`config.mk`:
```
export PLATFORM = asap7
export DESIGN_NAME = irrigation_pump_scheduler_flat
export DESIGN_NICKNAME = d
export VERILOG_FILES = /design/src/rtl/irrigation_pump_scheduler_if.sv /design/src/rtl/irrigation_pump_scheduler.sv /design/src/flat_wrapper.sv
export SDC_FILE = /design/constraint.sdc
export NUM_CORES = 1
export LEC_CHECK = 0
export BUFFER_PORTS_ARGS = -buffer_cell BUFx2_ASAP7_75t_R
export CAP_MARGIN = 15
export CORE_MARGIN = 0.5
export CORE_UTILIZATION = 52
export CORNER = BC
export CTS_BUF_LIST = BUFx4_ASAP7_75t_R BUFx8_ASAP7_75t_R BUFx16f_ASAP7_75t_R
export DETAILED_ROUTE_END_ITERATION = 12
export GPL_ROUTABILITY_DRIVEN = 0
export PLACE_DENSITY = 0.77
export SLEW_MARGIN = 10
export SYNTH_ARGS = -nofsm -noshare
export SYNTH_HDL_FRONTEND = slang
export SYNTH_SLANG_ARGS = --single-unit
export TNS_END_PERCENT = 50
```
`constraint.sdc`:
```
# times in ps, capacitances in fF
create_clock -name CLK -period 170 [get_ports CLK]
set_input_delay 25.5 -clock CLK [delete_from_list [all_inputs] [get_ports CLK]]
set_output_delay 25.5 -clock CLK [all_outputs]
set_load 2 [all_outputs]
```
`src/rtl/irrigation_pump_scheduler_if.sv`:
```
// Zone request / valve-pump control bundle between the moisture logic and the pump scheduler.
// The master drives requests and tank status; the slave (scheduler) drives the outputs.
interface irrigation_pump_scheduler_if #(
  parameter int unsigned ZONES = 4
) ();
  logic [ZONES-1:0]         REQ;
  logic                     TANK_LOW;
  logic [ZONES-1:0]         VALVE;
  logic                     PUMP;
  logic                     BUSY;
  logic [$clog2(ZONES)-1:0] ZONE_ID;
  logic                     TIMEOUT;

  modport master (
    output REQ, TANK_LOW,
    input  VALVE, PUMP, BUSY, ZONE_ID, TIMEOUT
  );

  modport slave (
    input  REQ, TANK_LOW,
    output VALVE, PUMP, BUSY, ZONE_ID, TIMEOUT
  );
endinterface

```
`src/rtl/irrigation_pump_scheduler.sv`:
```
// Round-robin pump scheduler: one zone at a time through OPEN -> WATER -> CLOSE.
// Optional grant length limit enabled by defining IRR_MAX_ON_EN.
module irrigation_pump_scheduler #(
  parameter int unsigned ZONES  = 4,
  parameter int unsigned SETTLE = 4,
  parameter int unsigned MIN_ON = 8,
  parameter int unsigned MAX_ON = 64
) (
  input  logic                         CLK,
  input  logic                         RESET,
  irrigation_pump_scheduler_if.slave   bus
);

  localparam int unsigned ZW   = $clog2(ZONES);
  localparam int unsigned CM1  = (SETTLE > MIN_ON) ? SETTLE : MIN_ON;
  localparam int unsigned CMAX = (CM1 > MAX_ON) ? CM1 : MAX_ON;
  localparam int unsigned CW   = $clog2(CMAX + 1);

  localparam logic [CW-1:0] SETTLE_END = CW'(SETTLE - 1);
  localparam logic [CW-1:0] MIN_END    = CW'(MIN_ON - 1);
`ifdef IRR_MAX_ON_EN
  localparam logic [CW-1:0] MAX_END    = CW'(MAX_ON - 1);
`endif

  typedef enum logic [1:0] {IDLE, OPEN, WATER, CLOSE} state_t;

  state_t          state, state_n;
  logic [CW-1:0]   cnt, cnt_n;
  logic [ZW-1:0]   ptr, ptr_n;
  logic [ZW-1:0]   zone_n;
  logic [ZONES-1:0] valve_n;
  logic            timeout_n;

  logic            found;
  logic [ZW-1:0]   gidx;
  logic [ZW:0]     probe;

  // First requesting zone at or above the pointer, wrapping past ZONES-1.
  always_comb begin
    found = 1'b0;
    gidx  = '0;
    probe = '0;
    for (int unsigned off = 0; off < ZONES; off++) begin
      probe = {1'b0, ptr} + (ZW+1)'(off);
      if (probe >= (ZW+1)'(ZONES))
        probe = probe - (ZW+1)'(ZONES);
      if (!found && bus.REQ[probe[ZW-1:0]]) begin
        found = 1'b1;
        gidx  = probe[ZW-1:0];
      end
    end
  end

  // Counter holds cycles-in-state minus one, so in WATER cnt+1 is the WATER cycle index.
  always_comb begin
    state_n   = state;
    ptr_n     = ptr;
    zone_n    = bus.ZONE_ID;
    timeout_n = 1'b0;
    cnt_n     = (cnt == '1) ? cnt : cnt + 1'b1;
    valve_n   = '0;

    case (state)
      IDLE: begin
        if (!bus.TANK_LOW && found) begin
          state_n = OPEN;
          zone_n  = gidx;
          ptr_n   = (gidx == ZW'(ZONES - 1)) ? '0 : gidx + 1'b1;
        end
      end
      OPEN: begin
        if (bus.TANK_LOW)
          state_n = CLOSE;
        else if (cnt == SETTLE_END)
          state_n = WATER;
      end
      WATER: begin
        if (bus.TANK_LOW)
          state_n = CLOSE;
`ifdef IRR_MAX_ON_EN
        else if (cnt == MAX_END) begin
          state_n   = CLOSE;
          timeout_n = 1'b1;
        end
`endif
        else if (cnt >= MIN_END && !bus.REQ[bus.ZONE_ID])
          state_n = CLOSE;
      end
      CLOSE: begin
        if (cnt == SETTLE_END)
          state_n = IDLE;
      end
      default: state_n = IDLE;
    endcase

    if (state_n != state || state == IDLE)
      cnt_n = '0;
    if (state_n != IDLE)
      valve_n[zone_n] = 1'b1;
  end

  always_ff @(posedge CLK or posedge RESET) begin
    if (RESET) begin
      state       <= IDLE;
      cnt         <= '0;
      ptr         <= '0;
      bus.VALVE   <= '0;
      bus.PUMP    <= 1'b0;
      bus.BUSY    <= 1'b0;
      bus.ZONE_ID <= '0;
      bus.TIMEOUT <= 1'b0;
    end else begin
      state       <= state_n;
      cnt         <= cnt_n;
      ptr         <= ptr_n;
      bus.VALVE   <= valve_n;
      bus.PUMP    <= (state_n == WATER);
      bus.BUSY    <= (state_n != IDLE);
      bus.ZONE_ID <= zone_n;
      bus.TIMEOUT <= timeout_n;
    end
  end

endmodule

```
`src/flat_wrapper.sv`:
```
// flat-port wrapper written by rule: the top's interface ports become plain ports
module irrigation_pump_scheduler_flat 
#(
  parameter int unsigned ZONES  = 4,
  parameter int unsigned SETTLE = 4,
  parameter int unsigned MIN_ON = 8,
  parameter int unsigned MAX_ON = 64
)
  (CLK, RESET, bus_REQ, bus_TANK_LOW, bus_VALVE, bus_PUMP, bus_BUSY, bus_ZONE_ID, bus_TIMEOUT);
  irrigation_pump_scheduler_if #(.ZONES(ZONES)) bus_i ();
  input  logic CLK;
  input  logic RESET;
  input wire logic [$bits(bus_i.REQ)-1:0] bus_REQ;
  input wire logic [$bits(bus_i.TANK_LOW)-1:0] bus_TANK_LOW;
  output wire logic [$bits(bus_i.VALVE)-1:0] bus_VALVE;
  output wire logic [$bits(bus_i.PUMP)-1:0] bus_PUMP;
  output wire logic [$bits(bus_i.BUSY)-1:0] bus_BUSY;
  output wire logic [$bits(bus_i.ZONE_ID)-1:0] bus_ZONE_ID;
  output wire logic [$bits(bus_i.TIMEOUT)-1:0] bus_TIMEOUT;
  assign bus_i.REQ = bus_REQ;
  assign bus_i.TANK_LOW = bus_TANK_LOW;
  assign bus_VALVE = bus_i.VALVE;
  assign bus_PUMP = bus_i.PUMP;
  assign bus_BUSY = bus_i.BUSY;
  assign bus_ZONE_ID = bus_i.ZONE_ID;
  assign bus_TIMEOUT = bus_i.TIMEOUT;
  irrigation_pump_scheduler #(.ZONES(ZONES), .SETTLE(SETTLE), .MIN_ON(MIN_ON), .MAX_ON(MAX_ON)) u_core (.CLK(CLK), .RESET(RESET), .bus(bus_i));
endmodule
```
* Word-level counts from Yosys, hierarchy flattened
Cells that the tools add are included.
** Word-level totals
- Flip-flop bits (word level) :: 19
- Output and inout port bits :: 9
- Logic and storage cells :: 89
- Input bits :: 7
** Operators by class
- Add/sub/neg operators :: 9
- Mux-type cells :: 37
- Equal/unequal tests :: 9
- Order comparisons :: 12
- Reductions and logical operators :: 15
** Operators by type and width (count)
- 2-bit two-way mux :: 17
- 2-bit by 3-bit less-than comparator with 1-bit output, second input constant :: 6
- 7-bit two-way mux :: 2
- 1-bit binary-select mux with 2-bit select :: 5
- 1-bit two-way mux :: 10
- 3-bit >= comparator, second input constant :: 3
- 2-bit equality test, second input constant :: 4
- 2-bit case mux with 4 select lines :: 1
- 2-bit by 1-bit subtractor with 2-bit output, second input constant :: 4
- 7-bit by 1-bit adder with 7-bit output, second input constant :: 1
- 7-bit by 2-bit equality test with 1-bit output, second input constant :: 1
- 7-bit equality test, second input constant :: 1
- 7-bit by 3-bit >= comparator with 1-bit output, second input constant :: 1
- 2-bit by 2-bit adder with 3-bit output, second input constant :: 2
- 1-bit logical AND :: 6
- 1-bit zero test :: 5
- 4-bit two-way mux :: 1
- 2-bit by 1-bit adder with 3-bit output, second input constant :: 1
- 2-bit by 3-bit >= comparator with 1-bit output, second input constant :: 1
- 2-bit by 1-bit adder with 2-bit output, second input constant :: 1
- 1-bit demux with 2-bit select :: 1
- 2-bit by 1-bit equality test with 1-bit output, second input constant :: 1
- 2-bit by 1-bit >= comparator with 1-bit output, second input constant :: 1
- 2-bit zero test :: 1
- 5 further kinds :: 5

* Logic depth before layout (Yosys ltp)
Gate-level depths: netlist of the first run.
- Depth after elaboration :: 22
- Mapped depth :: 7
- Mapped depth without buffers :: 6

* Worst setup path after synthesis of the first run
No wires, ideal clock.
- Kind :: reg-to-reg
- From :: register u_core.cnt[1]
- To :: register u_core.cnt[1]
- Library setup time :: 14.8 ps
- Stages on the path, launching flop included :: 6
- Arrival :: 169.3 ps
- Required time :: 155.2 ps
- Buffers on the path :: 0
- Path slack :: -14.0 ps
- Cells stage by stage :: DFFASRHQNx1 > OR4x2 > OR3x2 > NOR2x2 > OR3x1 > AND3x2
** On the way
- Word-level cells in the longest chain between the ends :: 8
** RTL lines
- start, declared :: RTL line irrigation_pump_scheduler.sv:28 : logic [CW-1:0] cnt, cnt_n;
- start signal, assigned :: RTL line irrigation_pump_scheduler.sv:114 : cnt <= cnt_n;
- 7-bit by 3-bit >= comparator with 1-bit output :: RTL line irrigation_pump_scheduler.sv:86 : else if (cnt >= MIN_END && !bus.REQ[bus.ZONE_ID])
- 1-bit logical AND :: RTL line irrigation_pump_scheduler.sv:86
- 2-bit two-way mux :: RTL line irrigation_pump_scheduler.sv:86
- 2-bit two-way mux :: RTL line irrigation_pump_scheduler.sv:78 : if (bus.TANK_LOW)
- 2-bit case mux with 4 select lines :: RTL line irrigation_pump_scheduler.sv:63 : case (state)
- 2-bit inequality test :: RTL line irrigation_pump_scheduler.sv:96 : if (state_n != state || state == IDLE)
- 1-bit logical OR :: RTL line irrigation_pump_scheduler.sv:96
- 2-bit inequality test (no source line) / 7-bit two-way mux (equally long branches)
Several ways; a longest one is shown, not always the timed one. The select of a mux whose other input is x is not followed.
A chain may end at the register's enable or synchronous reset.

* Final worst setup path of the first run
- From :: register u_core.cnt[3]
- To :: register, netlist name u_core.bus.VALVE[0]
** On the way
- Word-level cells in the longest chain between the ends :: 7
** RTL lines
- 7-bit by 3-bit >= comparator with 1-bit output :: RTL line irrigation_pump_scheduler.sv:86
- 1-bit logical AND :: RTL line irrigation_pump_scheduler.sv:86
- 2-bit two-way mux :: RTL line irrigation_pump_scheduler.sv:86
- 2-bit two-way mux :: RTL line irrigation_pump_scheduler.sv:78
- 2-bit case mux with 4 select lines (*) :: RTL line irrigation_pump_scheduler.sv:63
- 2-bit nonzero test (*) :: RTL line irrigation_pump_scheduler.sv:98 : if (state_n != IDLE)
- 4-bit two-way mux (*) :: RTL line irrigation_pump_scheduler.sv:98
- net u_core.valve_n[0] :: RTL line irrigation_pump_scheduler.sv:31 : logic [ZONES-1:0] valve_n;
Mark *: on every way through the listed nets, which the timed path passes. The rest lies on a longest branch.

==> impl_metrics.py, run 1 <==
metrics = {
    "timing": {
        "max_slew.worst_pin.slew_ps": 111.4,
        "period_minus_slack_ps": 171.0,
        "rsz0062_at_grt": "true",
        "hold_slack_ps": 12.04,
        "finalSetupViolCount": 5,
        "worst_slack_ps": -1.026,
        "clock-skew-final_ps": 1.861,
        "hold_violations": 0,
        "min_period_over_period_pct": 100.6,
        "clock.fmax_mhz": 5847,
        "fin_setup_tns_ps": -2.908,
        "relSlewSlack_pct": 65.17,
        "finalMaxSlewViolations": 0,
    },
    "clocking": {
        "clock-root-buffer": "BUFx4",
        "clockBufferDepth": 2,
        "cts_resized": 0,
        "clk_latency_ps": 38,
        "tritoncts": "done",
        "cts_max_level": 1,
        "cts_sinks": 19,
        "clkTransAtPathRegs_ps": 15,
        "cts_made_buffers": 3,
    },
    "status": {
        "violations": "setup timing",
        "status": "finished, violations left",
    },
    "route": {
        "wl_m2_um": 97,
        "vias_per_cell": 5.771,
        "wire_per_inst_um": 1.219,
        "drtIter0Drc": 32,
        "wl_m3_um": 130,
        "vias": 1212,
        "final_antenna_net_count": 0,
        "top_layer": "M5",
        "wl_m4_um": 20,
        "drc": 0,
        "drt_pass1_iterations": 4,
        "routed_wl_um": 256,
    },
    "setup_path": {
        "end_kind": "flip-flop",
        "critPathMaxFanout": 5,
        "crit_buf_inv": 0,
        "critPathMaxStageDelay_ps": 47,
        "cp_slowest_cell": "DFFASRHQNx1",
        "worst-endpoint-required_ps": 195,
        "crit_family": "simple AND/OR/NAND/NOR gates",
        "worstPathCellList": "AND4x2, AND4x2, OAI22x1, NAND2x2, AND3x2",
        "worstPathArrival_ps": 196,
        "crit_top_cell": "AND4x2",
        "start_kind": "flip-flop",
        "path_class": "flip-flop to flip-flop",
    },
    "floorplanning": {
        "die_area_um2": 44.20,
        "placementRows": 20,
        "die_x_um": 6.648,
        "design.core.area_um2": 30.03,
        "io_pins": 16,
        "start_util_pct": 55.24,
        "die_h_um": 6.648,
    },
    "final_layout": {
        "final_layout_size_suffix_gt1_share_pct": 44.71,
        "final_core_util_pct": 71.50,
        "syn_to_final_growth_pct": 29.44,
        "final_nets": 178,
        "diodes": 0,
        "fin_cells": 210,
    },
    "synth": {
        "synth_cells": 116,
        "syn-cell-area_um2": 16.59,
        "ys_warn_count": 1,
        "synth_area_per_cell_um2": 0.1430,
        "seq_area_frac_synth_pct": 43.41,
        "synth_area_leaders": "DFFASRHQNx1 43%, NAND2x1 5.3%, INVx1 4.7%, OA211x2 4.2%, OAI21x1 3.5%",
        "synth-seq-cells": 19,
        "synth_largest_area_cell": "DFFASRHQNx1",
        "yosys.cell_types.count": 37,
        "synth_top_area_share_pct": 43.41,
    },
    "power": {
        "p_per_area_mw_per_mm2": 40570,
        "combPwrFrac_pct": 55.7,
        "p_int_uw": 546.6,
        "swShare_pct": 37.27,
        "clkPwrFrac_pct": 12.2,
        "ir_worst_vdd_mv": 20.39,
        "power.switching_uw": 324.7,
        "seqPwrFrac_pct": 32.2,
        "finalPower_uw": 871.3,
        "p_leak_nw": 11.81,
    },
    "place": {
        "portBuffers": 14,
        "place_inst": 202,
        "place_hpwl_um": 214.1,
    },
    "flow_run": {
        "cap_violations": 0,
    },
    "global_route": {
        "grt_pass1_vias": 1163,
        "grtUsageTotal_pct": 8.263,
        "grt_max_degree": 20,
        "overflow": 0,
        "grt_pass1_wl_um": 466,
    },
    "hold_path": {
        "hp-class": "input pin to async pin",
    },
}
==> flip-flops by register name (all words and copies together) (netlist names) <==
register and cells:
u_core.bus.VALVE 4, u_core.bus.BUSY 1, u_core.bus.ZONE_ID 2, u_core.bus.PUMP 1, u_core.ptr 2, u_core.cnt 7
u_core.state 2
==> kinds of logic after synthesis <==
logic type      Yosys count  synth area share [%]
simple gates             43                 26.98
compound gates           26                 19.60
buf+inv                  25                 8.524
flops                    19                 43.41
other cells               2                0.5272
xor+xnor                  1                0.9666
==> cells in the final DEF (no fill, tap or decap), types with 5 or more instances in the layout <==
master,instances
AND3x1,5
AND3x2,5
BUFx2,14
BUFx3,23
DFFASRHQNx1,19
INVx1,18
NAND2x1,10
OA211x2,6
OAI21x1,5
TIEHIx1,19
==> area by class of cell <==
class,count,area [um2]
repair buffers,37,3.033
tie cells,20,0.8748
fillers,152,8.558
well taps,40,1.166
flip-flops and latches,19,7.203
multi-input cells,70,7.888
clock buffers,4,0.4082
inverters,20,0.9040
==> worst register-to-register path, stage by stage (launching register included) <==
cell	delay [ps]
DFFASRHQNx1	47
AND4x2	34
AND4x2	28
OAI22x1	14
NAND2x2	15
AND3x2	21
==> synthesized netlist by cell type (all sizes together) <==
library cell / n
OA211: 6
NOR2: 5
NAND3: 2
AO31: 1
AND3: 10
AOI21: 4
OR2: 1
OAI22: 1
OA21: 3
AND2: 5
NAND2: 11
TIELO: 1
OR3: 4
INV: 20
OR4: 3
DFFASRHQN: 19
AO21: 1
XOR2: 1
AO221: 2
BUF: 5
OA22: 2
OAI21: 5
AOI22: 1
AND4: 2
TIEHI: 1
==> per-layer routing <==
layer | track usage (%) | vias up
M7 | 0 | -
M6 | 0 | 0
M5 | 2.498 | 0
M4 | 1.655 | 13
M3 | 17.15 | 74
M2 | 19.32 | 651
M1 | - | 474
==> power groups by stage <==
stage	sequential, mW	clock [mW]	combinational [mW]
2_1_floorplan	0.275	0	0.379
3_3_place_gp	0.284	0	0.465
3_5_place_dp	0.285	0	0.468
4_1_cts	0.280	0.108	0.479
5_1_grt	0.284	0.112	0.506
6_report	0.280	0.106	0.485
==> timing repair <==
action / in CTS / in global routing
gates cloned: 0 / 0
setup endpoints to repair: 5 / 9
hold buffers: 0 / 0
setup buffers: 3 / 1
pin swaps: 3 / 5
==> worst paths after layout <==
| check | to | start | slack, ps | depth (start not counted) |
|---|---|---|---|---|
| min reg2reg | u_core.ptr[1] | u_core.ptr[1] | 54 | 2 |
| max | u_core.bus.VALVE[0] | u_core.cnt[3] | -1 | 5 |
| max in group asynchronous | u_core.bus.PUMP | RESET | 141 | 2 |
| min in group CLK | u_core.ptr[0] | bus_REQ[3] | 17 | 4 |
| max reg2reg | u_core.bus.VALVE[0] | u_core.cnt[3] | -1 | 5 |
| min | u_core.cnt[5] | RESET | 12 | 2 |
==> per-stage QoR <==
stage	worst slack [ps]	area, um2
global route	-4.790	21.48
floorplan	-12.51	17.38
detailed placement	-1.451	20.72
CTS	-0.1408	21.39
global placement	-0.8212	20.72
finish	-1.026	21.48
No activity file was read; power rests on OpenSTA's default activity.
==> inputs of run 2 (changes only) <==
REMOVE_ABC_BUFFERS = 1   (was unset)
==> run 2 against run 1 <==
  * The run still ends with setup timing unresolved
  * Worst hold slack better by 0.68 ps
  * Register-to-register slack worse by 4 ps
  * Routed wire length up 7.0%
  * Sequential share of layout area down 0.25 points
  * Fmax down 2.2%
  * Sequential power up 2%
  * Highest routed layer unchanged
==> impl_metrics.py, run 2 (synthesis gave the netlist of run 1 again) <==
metrics = {
    "status": {
        "status": "finished, violations left",
        "violations": "setup timing",
    },
    "final_layout": {
        "final_layout_size_suffix_gt1_share_pct": 45.03,
        "fin_cells": 211,
        "final_nets": 179,
        "final_core_util_pct": 72.04,
        "num-fill-cells": 158,
        "reg_top3": "u_core.cnt x7, u_core.bus.VALVE x4",
        "final_cell_mix": "22 x BUFx3, 19 x DFFASRHQNx1, 19 x TIEHIx1, 18 x INVx1, 14 x BUFx2",
        "top_register": "u_core.cnt",
        "layout_commonest_cell": "BUFx3",
        "syn_to_final_growth_pct": 30.40,
        "final_area_um2": 21.64,
        "largest_reg_flops": 7,
        "diodes": 0,
    },
    "route": {
        "drt_pass1_iterations": 3,
        "routed_wl_um": 274,
        "drtIter0Drc": 10,
        "vias_per_cell": 5.730,
        "wire_per_inst_um": 1.299,
        "drc": 0,
        "final_antenna_net_count": 0,
        "vias": 1209,
    },
    "clocking": {
        "cts_max_level": 1,
        "clkTransAtPathRegs_ps": 16,
        "clockBufferDepth": 2,
        "clk_latency_ps": 38,
        "cts_made_buffers": 3,
        "clock-root-buffer": "BUFx4",
        "tritoncts": "done",
        "cts_sinks": 19,
    },
    "power": {
        "p_per_area_mw_per_mm2": 39810,
        "ir_worst_vdd_mv": 25.56,
        "p_leak_nw": 12.08,
    },
    "floorplanning": {
        "die_h_um": 6.648,
        "placementRows": 20,
        "die_x_um": 6.648,
        "die_area_um2": 44.20,
        "design.core.area_um2": 30.03,
        "io_pins": 16,
        "start_util_pct": 55.24,
    },
    "timing": {
        "hold_slack_ps": 12.72,
        "finalSetupViolCount": 10,
        "clock.fmax_mhz": 5718,
        "max_slew.worst_pin.slew_ps": 111.5,
        "relSlewSlack_pct": 65.15,
        "worst_slack_ps": -4.879,
        "period_minus_slack_ps": 174.9,
        "rsz0062_at_grt": "true",
        "hold_violations": 0,
        "min_period_over_period_pct": 102.9,
        "finalMaxSlewViolations": 0,
        "clock-skew-final_ps": 1.862,
    },
    "global_route": {
        "grt_pass1_wl_um": 471,
        "grtUsageTotal_pct": 8.467,
        "overflow": 0,
        "grt_pass1_vias": 1144,
        "grt_max_degree": 20,
    },
    "setup_path": {
        "path_class": "flip-flop to flip-flop",
        "r2r_start": "u_core.cnt[0]",
        "worst-endpoint-required_ps": 196,
        "worstPathArrival_ps": 201,
        "worstPathCellList": "OR4x2, OR3x2, NOR2x2, OR3x1, AND3x2",
        "critPathMaxFanout": 6,
        "regToRegSetupSlack_ps": -5,
        "end_kind": "flip-flop",
        "critPathMaxStageDelay_ps": 56,
        "crit_start": "u_core.cnt[0]",
        "cp_slowest_cell": "DFFASRHQNx1",
        "start_kind": "flip-flop",
    },
    "place": {
        "place_inst": 203,
        "place_area_um2": 20.86,
        "portBuffers": 14,
        "preCtsSetupSlack_ps": -11.05,
        "place_hpwl_um": 224.9,
    },
    "hold_path": {
        "hp-class": "input pin to async pin",
    },
    "flow_run": {
        "cap_violations": 0,
    },
}
run 2: changes by cell type in the layout (fill, tap and decap cells not counted), sizes merged:
| cell | change |
|---|---|
| INV | +1 |
run 2: layout make-up:
class,instances,area [um2],share of cell area [%]
multi-input combinational,70,7.888,36.46
clock inverter,1,0.05832,0.2695
tie,20,0.8748,4.043
inverter,20,0.9040,4.178
sequential,19,7.203,33.29
timing repair buffer,38,3.237,14.96
tap,40,1.166,5.391
clock buffer,3,0.3062,1.415
run 2: through the flow:
step / TNS (ps) / total power, mW
after floorplan: -97.42 / 0.6257
after global placement: -45.35 / 0.7464
after detailed placement: -69.34 / 0.7551
after CTS: -19.49 / 0.8584
after global routing: -53.50 / 0.8887
final: -25.50 / 0.8614
run 2: critical path, delay by kind of cell, from the launching register on:
family,cells,cell delay [ps]
AND/OR/NAND/NOR,5,106
flip-flops,1,56
run 2: worst paths after layout:
path | endpoint | depth (start not counted)
max | u_core.cnt[1] | 5
min | u_core.cnt[5] | 2
max reg2reg | u_core.cnt[1] | 5
min reg2reg | u_core.ptr[1] | 2
max in group asynchronous | u_core.ptr[0] | 2
min in group CLK | u_core.ptr[0] | 4
run 2: timing repair:
item                                    in CTS  in global routing
endpoints found under the setup margin      11                 11
pin swaps                                    8                  5
hold buffers                                 0                  0
endpoints found under the hold margin        0                  0
setup buffers                                3                  1
gates resized for setup                      0                  0
run 2: per-layer routing:
metal,part of all wire [%],wire (um),track usage (%),vias to the layer above
M7,0,0,0,-
M6,0,0,0,0
M5,1.1,3,1.299,0
M4,11,29,1.753,8
M3,53,146,18.42,74
M2,34,94,19.85,651
M1,-,-,-,476
run 2: power breakdown:
part	switching, mW	internal (mW)
combinational	0.226	0.255
sequential	0.0508	0.234
clock	0.0506	0.0443
total	0.327	0.534
==> inputs of run 3 (changes only) <==
CORE_UTILIZATION = 55   (was 52)
PLACE_DENSITY = 0.78   (was 0.77)
clock period = 220 ps   (was 170 ps; I/O delays follow)
==> run 3 against run 2 <==
  * The run now ends clean
  * Critical path depth unchanged
  * Fmax down 11%
  * Power down 28%
  * Design area down 8.5%
  * Utilization down 4.1 points
  * Non-clock buffer count down 20
  * Register-to-register slack better by 29 ps
  * Setup slack better by 29 ps
  * Sequential cell count unchanged
  * Critical endpoint unchanged
  * Highest routed layer unchanged
==> impl_metrics.py, run 3 (synthesis gave the netlist of run 1 again) <==
metrics = {
    "status": {
        "status": "finished, final reports clean",
    },
    "route": {
        "vias_per_cell": 5.890,
        "vias": 1125,
        "drt_pass1_iterations": 2,
        "final_antenna_net_count": 0,
        "wl_m4_um": 20,
        "drtIter0Drc": 12,
        "top_layer": "M5",
        "wire_per_inst_um": 1.272,
        "wl_m3_um": 132,
        "routed_wl_um": 243,
        "wl_m2_um": 84,
        "drc": 0,
    },
    "final_layout": {
        "final_nets": 159,
        "largest_reg_flops": 7,
        "reg_top3": "u_core.cnt x7, u_core.bus.VALVE x4",
        "final_core_util_pct": 67.90,
        "top_register": "u_core.cnt",
        "final_cell_mix": "19 x DFFASRHQNx1, 19 x TIEHIx1, 18 x INVx1, 14 x BUFx2, 10 x NAND2x1",
        "syn_to_final_growth_pct": 19.33,
        "diodes": 0,
        "final_layout_size_suffix_gt1_share_pct": 37.75,
    },
    "timing": {
        "clock.fmax_mhz": 5108,
        "clock-skew-final_ps": 1.967,
        "rsz0062_at_grt": "false",
        "period_minus_slack_ps": 195.8,
        "finalSetupViolCount": 0,
        "relSlewSlack_pct": 64.02,
        "max_slew.worst_pin.slew_ps": 115.1,
        "hold_violations": 0,
        "fin_setup_tns_ps": 0,
        "min_period_over_period_pct": 88.98,
        "finalMaxSlewViolations": 0,
    },
    "clocking": {
        "cts_made_buffers": 3,
        "postCtsHoldBufs": 0,
        "cts_max_level": 1,
        "clk_latency_ps": 39,
        "clockBufferDepth": 2,
        "clkTransAtPathRegs_ps": 17,
        "tritoncts": "done",
        "cts_resized": 0,
        "clock-root-buffer": "BUFx4",
        "cts_sinks": 19,
        "cts_setup_buffers": 0,
    },
    "power": {
        "p_leak_nw": 9.700,
        "ir_worst_vdd_mv": 14.77,
        "p_per_area_mw_per_mm2": 31370,
        "finalPower_uw": 621.0,
    },
    "floorplanning": {
        "start_util_pct": 56.90,
        "placementRows": 20,
        "die_x_um": 6.492,
        "design.core.area_um2": 29.16,
        "die_area_um2": 42.15,
        "io_pins": 16,
        "die_h_um": 6.492,
    },
    "global_route": {
        "overflow": 0,
        "grt_max_degree": 20,
        "grt_pass1_vias": 1055,
        "grt_pass1_wl_um": 424,
        "grtUsageTotal_pct": 7.892,
    },
    "place": {
        "portBuffers": 14,
        "place_hpwl_um": 197.5,
    },
    "setup_path": {
        "critPathMaxFanout": 7,
        "worst-endpoint-required_ps": 246,
        "path_class": "flip-flop to flip-flop",
        "worstPathArrival_ps": 222,
        "end_kind": "flip-flop",
        "start_kind": "flip-flop",
    },
    "hold_path": {
        "hp-class": "input pin to async pin",
    },
    "flow_run": {
        "cap_violations": 0,
    },
}
[run 3: final cells by class]
type | instances | area [um2]
tie | 20 | 0.8748
multi-input combinational | 70 | 7.888
timing repair buffer | 18 | 1.371
tap | 40 | 1.166
fill | 140 | 9.360
clock inverter | 1 | 0.08748
sequential | 19 | 7.203
clock buffer | 3 | 0.3062
inverter | 20 | 0.9040
[run 3: worst paths after layout]
kind                       slack, ps     startpoint       endpoint  depth (start not counted)
max                               24  u_core.cnt[0]  u_core.cnt[1]                          5
min                               19          RESET  u_core.cnt[6]                          2
max reg2reg                       24  u_core.cnt[0]  u_core.cnt[1]                          5
min reg2reg                       54  u_core.ptr[1]  u_core.ptr[1]                          2
max in group asynchronous        182          RESET  u_core.ptr[1]                          2
min in group CLK                  22     bus_REQ[3]  u_core.ptr[0]                          4
[run 3: stage by stage]
step           instances  setup slack (ps)  hold slack (ps)  cell area, um2
3_5_place_dp         187             27.60            53.66           19.41
3_3_place_gp         187             30.50            53.21           19.41
6_report             191             24.23            19.35           19.80
4_1_cts              191             24.94            20.56           19.80
2_1_floorplan        129             32.58            44.46           16.87
5_1_grt              191             20.66            22.52           19.80
[run 3: worst max-delay path, cell delays in order (launching register included)]
cell and delay (ps):
DFFASRHQNx1 62, OR4x2 45, OR3x2 31, NOR2x2 11
OR3x1 13, AND3x2 20
[run 3: power by group]
group | switching [mW] | total (mW) | internal [mW]
clock | 0.0442 | 0.0798 | 0.0357
sequential | 0.0437 | 0.225 | 0.181
combinational | 0.159 | 0.317 | 0.158
[run 3: layer usage]
layer,vias to the layer above,global-route usage [%]
M1,436,-
M7,-,0
M3,61,17.52
M6,0,0
M2,616,16.44
M4,12,2.608
M5,0,1.957
